File: src/rtl/fb_reader_pkg.sv
// Shared types and geometry for the frame-buffer nibble read path.
package fb_reader_pkg;
  localparam int FB_AW    = 9;
  localparam int FB_DW    = 4;
  localparam int FB_DEPTH = 512;
  localparam int LEN_W    = 10;

  typedef enum logic [1:0] {
    IDLE  = 2'd0,
    FETCH = 2'd1,
    DRAIN = 2'd2
  } state_e;
endpackage

File: src/rtl/fb_nibble_reader_pix_fifo.sv
// Small circular pixel buffer; count output feeds the reader's read-credit logic.
module pix_fifo #(
  parameter int DEPTH = 2,
  parameter int W     = 4,
  parameter int CW    = $clog2(DEPTH + 1)
) (
  input  logic          clk,
  input  logic          rst_n,
  input  logic          flush,
  input  logic          push,
  input  logic [W-1:0]  din,
  input  logic          pop,
  output logic [W-1:0]  dout,
  output logic          empty,
  output logic [CW-1:0] cnt
);
  localparam int AW = (DEPTH > 1) ? $clog2(DEPTH) : 1;

  logic [DEPTH-1:0][W-1:0] mem_q, mem_d;
  logic [AW-1:0]           wp_q, wp_d, rp_q, rp_d;
  logic [CW-1:0]           cnt_q, cnt_d;
  logic                    do_pop;

  function automatic logic [AW-1:0] ptr_inc(input logic [AW-1:0] p);
    return (p == AW'(DEPTH - 1)) ? '0 : p + 1'b1;
  endfunction

  assign do_pop = pop && (cnt_q != '0);

  always_comb begin
    mem_d = mem_q;
    wp_d  = wp_q;
    rp_d  = rp_q;
    cnt_d = cnt_q;
    if (flush) begin
      wp_d  = '0;
      rp_d  = '0;
      cnt_d = '0;
    end else begin
      if (push) begin
        mem_d[wp_q] = din;
        wp_d        = ptr_inc(wp_q);
      end
      if (do_pop) rp_d = ptr_inc(rp_q);
      cnt_d = cnt_q + CW'(push) - CW'(do_pop);
    end
  end

  always_ff @(posedge clk or negedge rst_n) begin
    if (!rst_n) begin
      mem_q <= '0;
      wp_q  <= '0;
      rp_q  <= '0;
      cnt_q <= '0;
    end else begin
      mem_q <= mem_d;
      wp_q  <= wp_d;
      rp_q  <= rp_d;
      cnt_q <= cnt_d;
    end
  end

  // Head is zeroed when empty so a flushed line never leaks a stale pixel.
  assign empty = (cnt_q == '0);
  assign dout  = empty ? '0 : mem_q[rp_q];
  assign cnt   = cnt_q;
endmodule

File: src/rtl/fb_nibble_reader.sv
// Line-oriented nibble reader: issues credit-limited BRAM reads and streams
// the returned pixels on a valid/ready interface.
module fb_nibble_reader
  import fb_reader_pkg::*;
#(
  parameter int RD_LAT = 1
) (
  input  logic             clk,
  input  logic             rst_n,
  input  logic             start,
  input  logic [FB_AW-1:0] base_addr,
  input  logic [LEN_W-1:0] line_len,
  input  logic             abort,
  output logic             mem_ceb,
  output logic             mem_oceb,
  output logic [FB_AW-1:0] mem_adb,
  input  logic [FB_DW-1:0] mem_doutb,
  output logic [FB_DW-1:0] pix_data,
  output logic             pix_valid,
  input  logic             pix_ready,
  output logic             busy,
  output logic             done
);
  localparam int D  = RD_LAT + 1;
  localparam int CW = $clog2(D + 1);

  state_e           state_q, state_d;
  logic [FB_AW-1:0] rd_addr_q, rd_addr_d, adb_q, adb_d;
  logic [LEN_W-1:0] rd_left_q, rd_left_d, out_left_q, out_left_d, len_sat;
  logic [RD_LAT:1]  vld_pipe_q, vld_pipe_d;
  logic             done_q, done_d;
  logic             issue, push, pop, flush, fifo_empty;
  logic [CW-1:0]    fifo_cnt;
  logic [3:0]       occ;

  assign len_sat = (line_len > LEN_W'(FB_DEPTH)) ? LEN_W'(FB_DEPTH) : line_len;
  assign flush   = abort && (state_q != IDLE);
  assign pop     = pix_valid && pix_ready;
  assign push    = vld_pipe_q[RD_LAT];

  always_comb begin
    occ = 4'(fifo_cnt);
    for (int i = 1; i <= RD_LAT; i++) occ = occ + 4'(vld_pipe_q[i]);
  end

  // A pixel leaving this cycle frees its slot, which keeps full rate at D = RD_LAT + 1.
  assign issue = (state_q == FETCH) && !abort && ((occ - 4'(pop)) < 4'(D));

  always_comb begin
    state_d    = state_q;
    rd_addr_d  = rd_addr_q;
    rd_left_d  = rd_left_q;
    out_left_d = out_left_q;
    adb_d      = adb_q;
    done_d     = 1'b0;
    vld_pipe_d = vld_pipe_q;
    vld_pipe_d[1] = issue;
    for (int i = 2; i <= RD_LAT; i++) vld_pipe_d[i] = vld_pipe_q[i-1];

    if (issue) begin
      adb_d     = rd_addr_q;
      rd_addr_d = rd_addr_q + 1'b1;
      rd_left_d = rd_left_q - 1'b1;
      if (rd_left_q == LEN_W'(1)) state_d = DRAIN;
    end
    if (pop) begin
      out_left_d = out_left_q - 1'b1;
      if (out_left_q == LEN_W'(1)) begin
        state_d = IDLE;
        done_d  = 1'b1;
      end
    end
    if ((state_q == IDLE) && start) begin
      if (len_sat == '0) begin
        done_d = 1'b1;
      end else begin
        rd_addr_d  = base_addr;
        rd_left_d  = len_sat;
        out_left_d = len_sat;
        state_d    = FETCH;
      end
    end
    if (flush) begin
      state_d    = IDLE;
      vld_pipe_d = '0;
      done_d     = 1'b0;
    end
  end

  always_ff @(posedge clk or negedge rst_n) begin
    if (!rst_n) begin
      state_q    <= IDLE;
      rd_addr_q  <= '0;
      rd_left_q  <= '0;
      out_left_q <= '0;
      adb_q      <= '0;
      done_q     <= 1'b0;
      vld_pipe_q <= '0;
    end else begin
      state_q    <= state_d;
      rd_addr_q  <= rd_addr_d;
      rd_left_q  <= rd_left_d;
      out_left_q <= out_left_d;
      adb_q      <= adb_d;
      done_q     <= done_d;
      vld_pipe_q <= vld_pipe_d;
    end
  end

  pix_fifo #(
    .DEPTH (D),
    .W     (FB_DW),
    .CW    (CW)
  ) u_fifo (
    .clk   (clk),
    .rst_n (rst_n),
    .flush (flush),
    .push  (push),
    .din   (mem_doutb),
    .pop   (pop),
    .dout  (pix_data),
    .empty (fifo_empty),
    .cnt   (fifo_cnt)
  );

  assign pix_valid = !fifo_empty;
  assign mem_ceb   = issue;
  assign mem_adb   = issue ? rd_addr_q : adb_q;
  assign mem_oceb  = 1'b1;
  assign busy      = (state_q != IDLE);
  assign done      = done_q;
endmodule

File: config.mk
export PLATFORM = ihp-sg13g2
export DESIGN_NAME = fb_nibble_reader
export DESIGN_NICKNAME = d
export VERILOG_FILES = /design/src/rtl/fb_reader_pkg.sv /design/src/rtl/fb_nibble_reader_pix_fifo.sv /design/src/rtl/fb_nibble_reader.sv
export SDC_FILE = /design/constraint.sdc
export NUM_CORES = 1
export LEC_CHECK = 0
export BUFFER_PORTS_ARGS = -buffer_cell sg13g2_buf_2
export CELL_PAD_IN_SITES_DETAIL_PLACEMENT = 0
export CELL_PAD_IN_SITES_GLOBAL_PLACEMENT = 2
export CORE_AREA = 18 18 129 143
export CTS_CLUSTER_DIAMETER = 80
export DETAILED_ROUTE_END_ITERATION = 10
export DIE_AREA = 0 0 147 161
export GPL_TIMING_DRIVEN = 0
export HOLD_SLACK_MARGIN = 0.1
export PLACE_DENSITY_LB_ADDON = 0.1
export SLEW_MARGIN = 20
export SYNTH_ARGS = -nofsm -noshare
export SYNTH_HDL_FRONTEND = slang
export SYNTH_SLANG_ARGS = --single-unit
File: constraint.sdc
create_clock -name clk -period 1.26 [get_ports clk]
set_input_delay 0.063 -clock clk [delete_from_list [all_inputs] [get_ports clk]]
set_output_delay 0.063 -clock clk [all_outputs]
set_load 0.02 [all_outputs]
==> results.md, run 1 <==
- Number of core rows: 32
- Final Skew: 5.40 ps
- Remaining DRCs: 0
- Design Power: 6.43 mW
- CP Max Fanout: 8
- CP Data Required Time: 1200 ps
- Crit Path Class: flop to output port
- Metal3 WL post-DR: 4580 um
- Hold depth: 5
- Total number of vias: approximately 2400
- Net count after synthesis: 320
- CP startpoint: state_q[0]
- TritonCTS Buffers: 9
- Tmin final: between 1000 and 1500 ps
- Commonest non-fill, non-tap cell in the layout: dfrbpq_1
- H-tree depth: 3
- Vias in the first global route: approximately 2500
- Area growth from synthesis to layout: 28.8%
- Cell Area, Synth: slightly above 5000 um2
- Die Height: 161 um
- Leakage: 467 nW
- Synth cell types: 35
- Outcome: finished with violations
- Worst Path Arrival: 1270 ps
- Drt total wl: 10400 um
- First DRT Iteration DRCs: 110
- CTS tree: built
- Metal4 wire length: between 150 and 200 um
- Max Buffers Root-to-Sink: 2
- MaxCap Viol Count: 0
- Largest net degree at the start of global routing: 9
- Root Buffer: buf_4
- Final RePlAce weighted congestion: ~0.47
- Placement Cell Area: 5590 um2
- Achievable frequency: 749 MHz
- Io pins: 46
- Post-Syn Area per Cell: 17.3 um2
- Yosys warns: 1
- Type of the tightest min-delay check: primary input to flop
- Die X: 147 um
- Commonest cells after routing, fill and taps aside: dfrbpq_1, buf_2, o21ai_1, buf_1, dlygate4sd3_1
- Final slew viol count: 0
- Die Area: 23700 um2
- Min-delay src: line_len[1]
- Antenna violations before repair: 0
- RSZ-0062 raised after global routing: true
- Remaining global-route overflow: 0
- Failing checks: setup timing
- Setup crit end kind: output port
- DR pass1 iterations: 4
- Top cells by area, synth: dfrbpq_1, o21ai_1, mux2_1
- Hold Fails Final Rpt: 0
- Synth area leader: dfrbpq_1
- Startpoint types: flop
- Metal2 WL: 5600 um
- Sink Count: 54
- Finished Cell Area: 6500 um2
- Crit share post-route: 106%
- Hold_ws: 154 ps
- Tap Cells: 0
- Global-route wire length before repair: ~16000 um
- FF-to-FF Start: state_q[0]
- Slew at the pin with the worst max-slew slack: between 200 and 300 ps
- Clk slew on worst S/H paths: around 50 ps
- Starting Density: 37.8%
- PortBufs: 44
- Total inserted antenna cells: 0
- DRT antenna net count: 0
- DR WL/cell: ~26 um
- Cells after synthesis: 292
- Placeable Area: 13400 um2
- Worst skew pair latency: 240 ps
- GRT Total Usage: 6.21%
- #FFs+latches synth: 54
- R2R depth: 10
- Setup ws final: -74.9 ps
- Power Density: 988 nW/um2
- Sequential fraction of the synthesis area: between 50 and 60%
- HPWL Detailed: 7840 um
- Max-fanout violation count: 0
- Fin nets: 430
- Fraction of layout cells with a size suffix above 1: 19.7%
- Max VDD drop: 7.42 mV
- Mean number of vias per cell: 5.86
- Post-layout util: 48.7%
- Post-synth top area share: 52.4%
- Max_slew headroom: 88.4%
- Setup violators final: 9
-- per-layer routing --
layer	up-vias	share of wire (%)	track usage, %
Metal3	28	44	9.54
Metal2	1044	54	16.1
Metal1	1285	-	-
Metal4	0	1.8	0
Metal5	-	0	0
-- flip-flops by register name, indices dropped and copies added (netlist names) --
name	cells
state_q	2
done	1
out_left_q	10
u_fifo.rp_q	1
u_fifo.cnt	2
rd_left_q	10
u_fifo.mem_q	8
adb_q	9
u_fifo.wp_q	1
push	1
rd_addr_q	9
-- power by group --
part,internal [mW],switching [mW]
registers,3.31,0.364
clock network,0.269,0.372
logic,1.09,1.01
-- synthesized netlist by cell type --
cell      instances
nor3_1            8
a21oi_1          21
nand2_1          24
buf_8             1
nor4_1            9
nand2b_1          9
nand3_1           7
tiehi             1
or3_1             1
a221oi_1          1
and4_1            1
nor2b_1           4
a22oi_1          11
nor2_1           19
nor4_2            1
dfrbpq_1         54
xor2_1            5
a21o_2            1
mux2_1           14
nand2b_2          1
nor3_2            1
a21o_1            2
o21ai_1          39
inv_4             1
buf_1             4
or2_1             2
buf_2             2
and3_1            1
inv_1            16
nand3b_1          3
nor2b_2           1
and2_1            3
xnor2_1          15
nand4_1           5
buf_4             4
-- worst max-delay path, cell delays in order, from the launching register on --
cell	delay, ps
dfrbpq_2	200
nor2b_2	120
buf_8	80
nand2b_1	50
a21o_2	160
buf_8	90
buf_16	80
mux2_1	160
buf_8	90
-- final cells by class --
| class | count | area (um2) |
|---|---|---|
| Sequential cell | 54 | 2650 |
| Clock inverter | 2 | 10.9 |
| Fill cell | 806 | 6850 |
| Multi-Input combinational cell | 209 | 2190 |
| Buffer | 10 | 132 |
| Inverter | 17 | 98.0 |
| Tie cell | 1 | 7.26 |
| Clock buffer | 9 | 131 |
| Timing Repair Buffer | 100 | 1280 |
-- repair_timing --
| item | 4_1_cts | 5_1_grt |
|---|---|---|
| endpoints found under the hold margin | 39 | 0 |
| setup buffers | 5 | 5 |
| pin swaps | 1 | 1 |
| endpoints found under the setup margin | 26 | 26 |
| hold buffers | 26 | 0 |
| gates resized for setup | 23 | 13 |
-- through the flow --
step	worst slack [ps]	setup TNS [ps]	std cells
floorplan	116	0	292
global placement	34.1	0	336
detailed placement	-246	-3240	356
CTS	-142	-1040	398
global route	-168	-1460	402
finish	-74.9	-571	402
-- worst paths after layout --
check / slack (ps) / endpoint
setup reg to reg: 70 / rd_left_q[8]
min in group asynchronous: 300 / rd_addr_q[7]
hold / removal: 150 / done
max in group asynchronous: 580 / u_fifo.mem_q[2]
hold reg to reg: 300 / adb_q[6]
setup / recovery: -70 / mem_adb[2]
-- logic make-up (layout without fill, tap and decap cells) --
family          count (synthesis)  in the layout  share of synthesized area, %
mux                            14             14                          5.03
flops                          54             54                          52.4
compound gates                 75             75                          14.2
other cells                     1              1                         0.144
buf+inv                        28            138                          4.49
simple gates                  100            100                          18.0
xor+xnor                       20             20                          5.75
(Power assumes the default switching activity.)
==> run 2: changes to the inputs <==
- CORE_AREA: 18 18 129 143 -> 18 18 136 150
- DIE_AREA: 0 0 147 161 -> 0 0 154 168
- clock period: 1.26 -> 1.2 ns (I/O delays scaled with it)
==> run 2 against run 1 <==
  * The flow still finishes with violations (setup timing)
  * Global-route usage down 0.21 points
  * Die area up 9.3%
  * Sequential share of layout area is 1.5 points lower
  * Count of clock-buffer cells in the layout stayed put
  * Design area increased by 4.0%
  * Non-clock buffer count increased by 32
  * Core utilization is 4.0 points lower
  * Worst hold slack worse by 28 ps
  * Combinational power increased by 10%
  * Via count increased by 6.9%
  * Critical path type unchanged
==> results.md, run 2 (synthesis results as in run 1) <==
- Metal4 wire length: 104 um (-46%)
- Outcome: finished with violations
- Startpoint types: flop
- Clock network fraction of design power: 10.1% (about the same)
- Starting Density: 33.4% (-4.4 points)
- DRT antenna net count: 0 (unchanged)
- CP Cell Sequence: nor2b_2, buf_8, nand2b_1, a21o_2, buf_8, buf_16, mux2_1, buf_8
- Leakage: 558 nW (+20%)
- Type of the tightest min-delay check: primary input to flop
- Metal3 WL post-DR: 5130 um (+12%)
- Tap Cells: 0 (unchanged)
- CTS tree: built
- Antenna violations before repair: 0 (unchanged)
- First DRT Iteration DRCs: 148 (+35%)
- Clk slew on worst S/H paths: 50 ps (about the same)
- Die Height: 168 um (+4.3%)
- Failing checks: setup timing
- DR WL/cell: 26.0 um (+0.73%)
- Fraction of layout cells with a size suffix above 1: 20.3% (+0.62 points)
- TNS Setup: -1740 ps (-1170 ps)
- TritonCTS Buffers: 9 (unchanged)
- Number of core rows: 34 (+6.3%)
- PortBufs: 44 (unchanged)
- CP Data Required Time: 1140 ps (-60 ps)
- Largest regs: out_left_q x10, rd_left_q x10
- Worst r2r dst: u_fifo.cnt[0]
- CP endpoint: mem_adb[3]
- Internal power: 4.97 mW (+6.3%)
- Commonest cells after routing, fill and taps aside: buf_1, dfrbpq_1, buf_2, o21ai_1, dlygate4sd3_1
- # fillers: 943 (+17%)
- Metal2 WL: 6050 um (+8.0%)
- Io pins: 46 (unchanged)
- Area growth from synthesis to layout: 34.0%
- FF-to-FF Start: u_fifo.cnt[0]
- Setup crit end kind: output port
- Commonest non-fill, non-tap cell in the layout: buf_1
- Most common cell type on the critical path: buf_8
- Global-route wire length before repair: 17300 um (+5.9%)
- Max Buffers Root-to-Sink: 2 (unchanged)
- Final slew viol count: 0 (unchanged)
- CP Max Fanout: 8 (unchanged)
- DP Cell Count: 356 (unchanged)
- Psw: 1.93 mW (+10%)
- Max VDD drop: 11.5 mV (+55%)
- Drt total wl: 11300 um (+8.7%)
- Crit share post-route: 114%
- GRT Total Usage: 6.01% (-0.21 points)
- Final cell count without fillers: 434 (+8.0%)
- Worst skew pair latency: 240 ps (about the same)
- Slew at the pin with the worst max-slew slack: 273 ps (-19.0 ps)
- Worst Path Arrival: 1310 ps (+40 ps)
- Total number of vias: 2520 (+6.9%)
- MaxCap Viol Count: 0 (unchanged)
- CP max stage delay: 200 ps (about the same)
- Design Power: 6.90 mW (+7.4%)
- Max-fanout violation count: 0 (unchanged)
- Switching share of power: 27.9% (+0.74 points)
- H-tree depth: 3 (unchanged)
- Fin nets: 462 (+7.4%)
- Power Density: 1020 nW/um2 (+3.3%)
- Setup violators final: 19 (+10)
- Total inserted antenna cells: 0 (unchanged)
- DR pass1 iterations: 4 (unchanged)
- Comb pwr share: 33.8% (+1.0 points)
- Largest net degree at the start of global routing: 9 (unchanged)
- Hold Fails Final Rpt: 0 (unchanged)
- R2R Setup Slk: -100 ps (-170 ps)
- Vias in the first global route: 2645 (+4.2%)
- Crit path max-delay cell type: dfrbpq_2
- Final Skew: 3.29 ps (-2.12 ps)
- R2R depth: 15 (+5)
- Tmin final: between 1000 and 1500 ps
- Final RePlAce weighted congestion: 0.482 (+3.3%)
- Remaining global-route overflow: 0 (unchanged)
- Placeable Area: 15100 um2 (+13%)
- Crit Path Class: flop to output port
- Die X: 154 um (+4.8%)
- Root Buffer: buf_4
- Post-layout util: 44.8% (-4.0 points)
- Sink Count: 54 (unchanged)
- Remaining DRCs: 0 (unchanged)
- RSZ-0062 raised after global routing: true
- DR top layer: Metal4
- Achievable frequency: 731 MHz
- Die Area: 25900 um2 (+9.3%)
- CP startpoint: state_q[0]
- Share of total power in sequential cells: 56.1% (-1.1 points)
- Max_slew headroom: 89.1% (+0.76 points)
- Setup ws final: -168 ps (-92.7 ps)
- HPWL Detailed: 8120 um (+3.6%)
- Mean number of vias per cell: 5.81 (-0.97%)
[run 2: changes by cell type in the layout (fill, tap and decap cells not counted), sizes merged]
cell	change
buf	+31
dlygate4sd3	+1
[run 2: per-layer routing]
layer	global-route usage, %	up-vias
Metal4	0	0
Metal1	-	1345
Metal3	9.60	26
Metal2	15.1	1149
Metal5	0	-
[run 2: layout make-up]
type                    count  area [um2]  share of cell area [%]
repair buffers            132        1510                    22.3
clock buffers               9         131                    1.93
multi-input cells         209        2230                    32.9
tie cells                   1        7.26                   0.107
flip-flops and latches     54        2650                    39.2
clock inverters             2        10.9                   0.161
plain buffers              10         132                    1.96
inverters                  17        98.0                    1.45
[run 2: power by group through the flow]
| stage | combinational (mW) | sequential (mW) | clock (mW) |
|---|---|---|---|
| 2_1_floorplan | 1.31 | 3.79 | 0 |
| 3_3_place_gp | 1.81 | 3.89 | 0 |
| 3_5_place_dp | 1.85 | 3.90 | 0 |
| 4_1_cts | 2.15 | 3.85 | 0.717 |
| 5_1_grt | 2.58 | 3.94 | 0.797 |
| 6_report | 2.33 | 3.87 | 0.694 |
[run 2: what timing repair did]
action | 4_1_cts | 5_1_grt
endpoints found under the setup margin | 35 | 51
pin swaps | 3 | 11
hold buffers | 27 | 0
resized for setup | 24 | 20
setup buffers | 15 | 33
endpoints found under the hold margin | 39 | 0
[run 2: worst min-delay path by stage]
stage                 start           end  cells past startpoint
2_1_floorplan         abort    state_q[1]                      1
3_3_place_gp   base_addr[0]  rd_addr_q[0]                      3
3_5_place_dp   base_addr[3]  rd_addr_q[3]                      3
4_1_cts         line_len[0]          done                      5
5_1_grt         line_len[0]          done                      5
6_report        line_len[0]          done                      5
[run 2: stage by stage]
stage          hold WS, ps  area [um2]  setup slack [ps]
2_1_floorplan          141        5050              55.8
3_3_place_gp           233        5450             -88.9
3_5_place_dp           237        5590              -318
4_1_cts                112        6460              -186
5_1_grt                112        6760              -248
6_report               126        6760              -168
[run 2: critical path, delay by kind of cell, from the launching register on]
kind                   cells  cell delay (ps)
buffers and inverters      4              360
AND/OR/NAND/NOR            2              190
multiplexers               1              160
flip-flops                 1              200
AO/OA/AOI/OAI              1              170
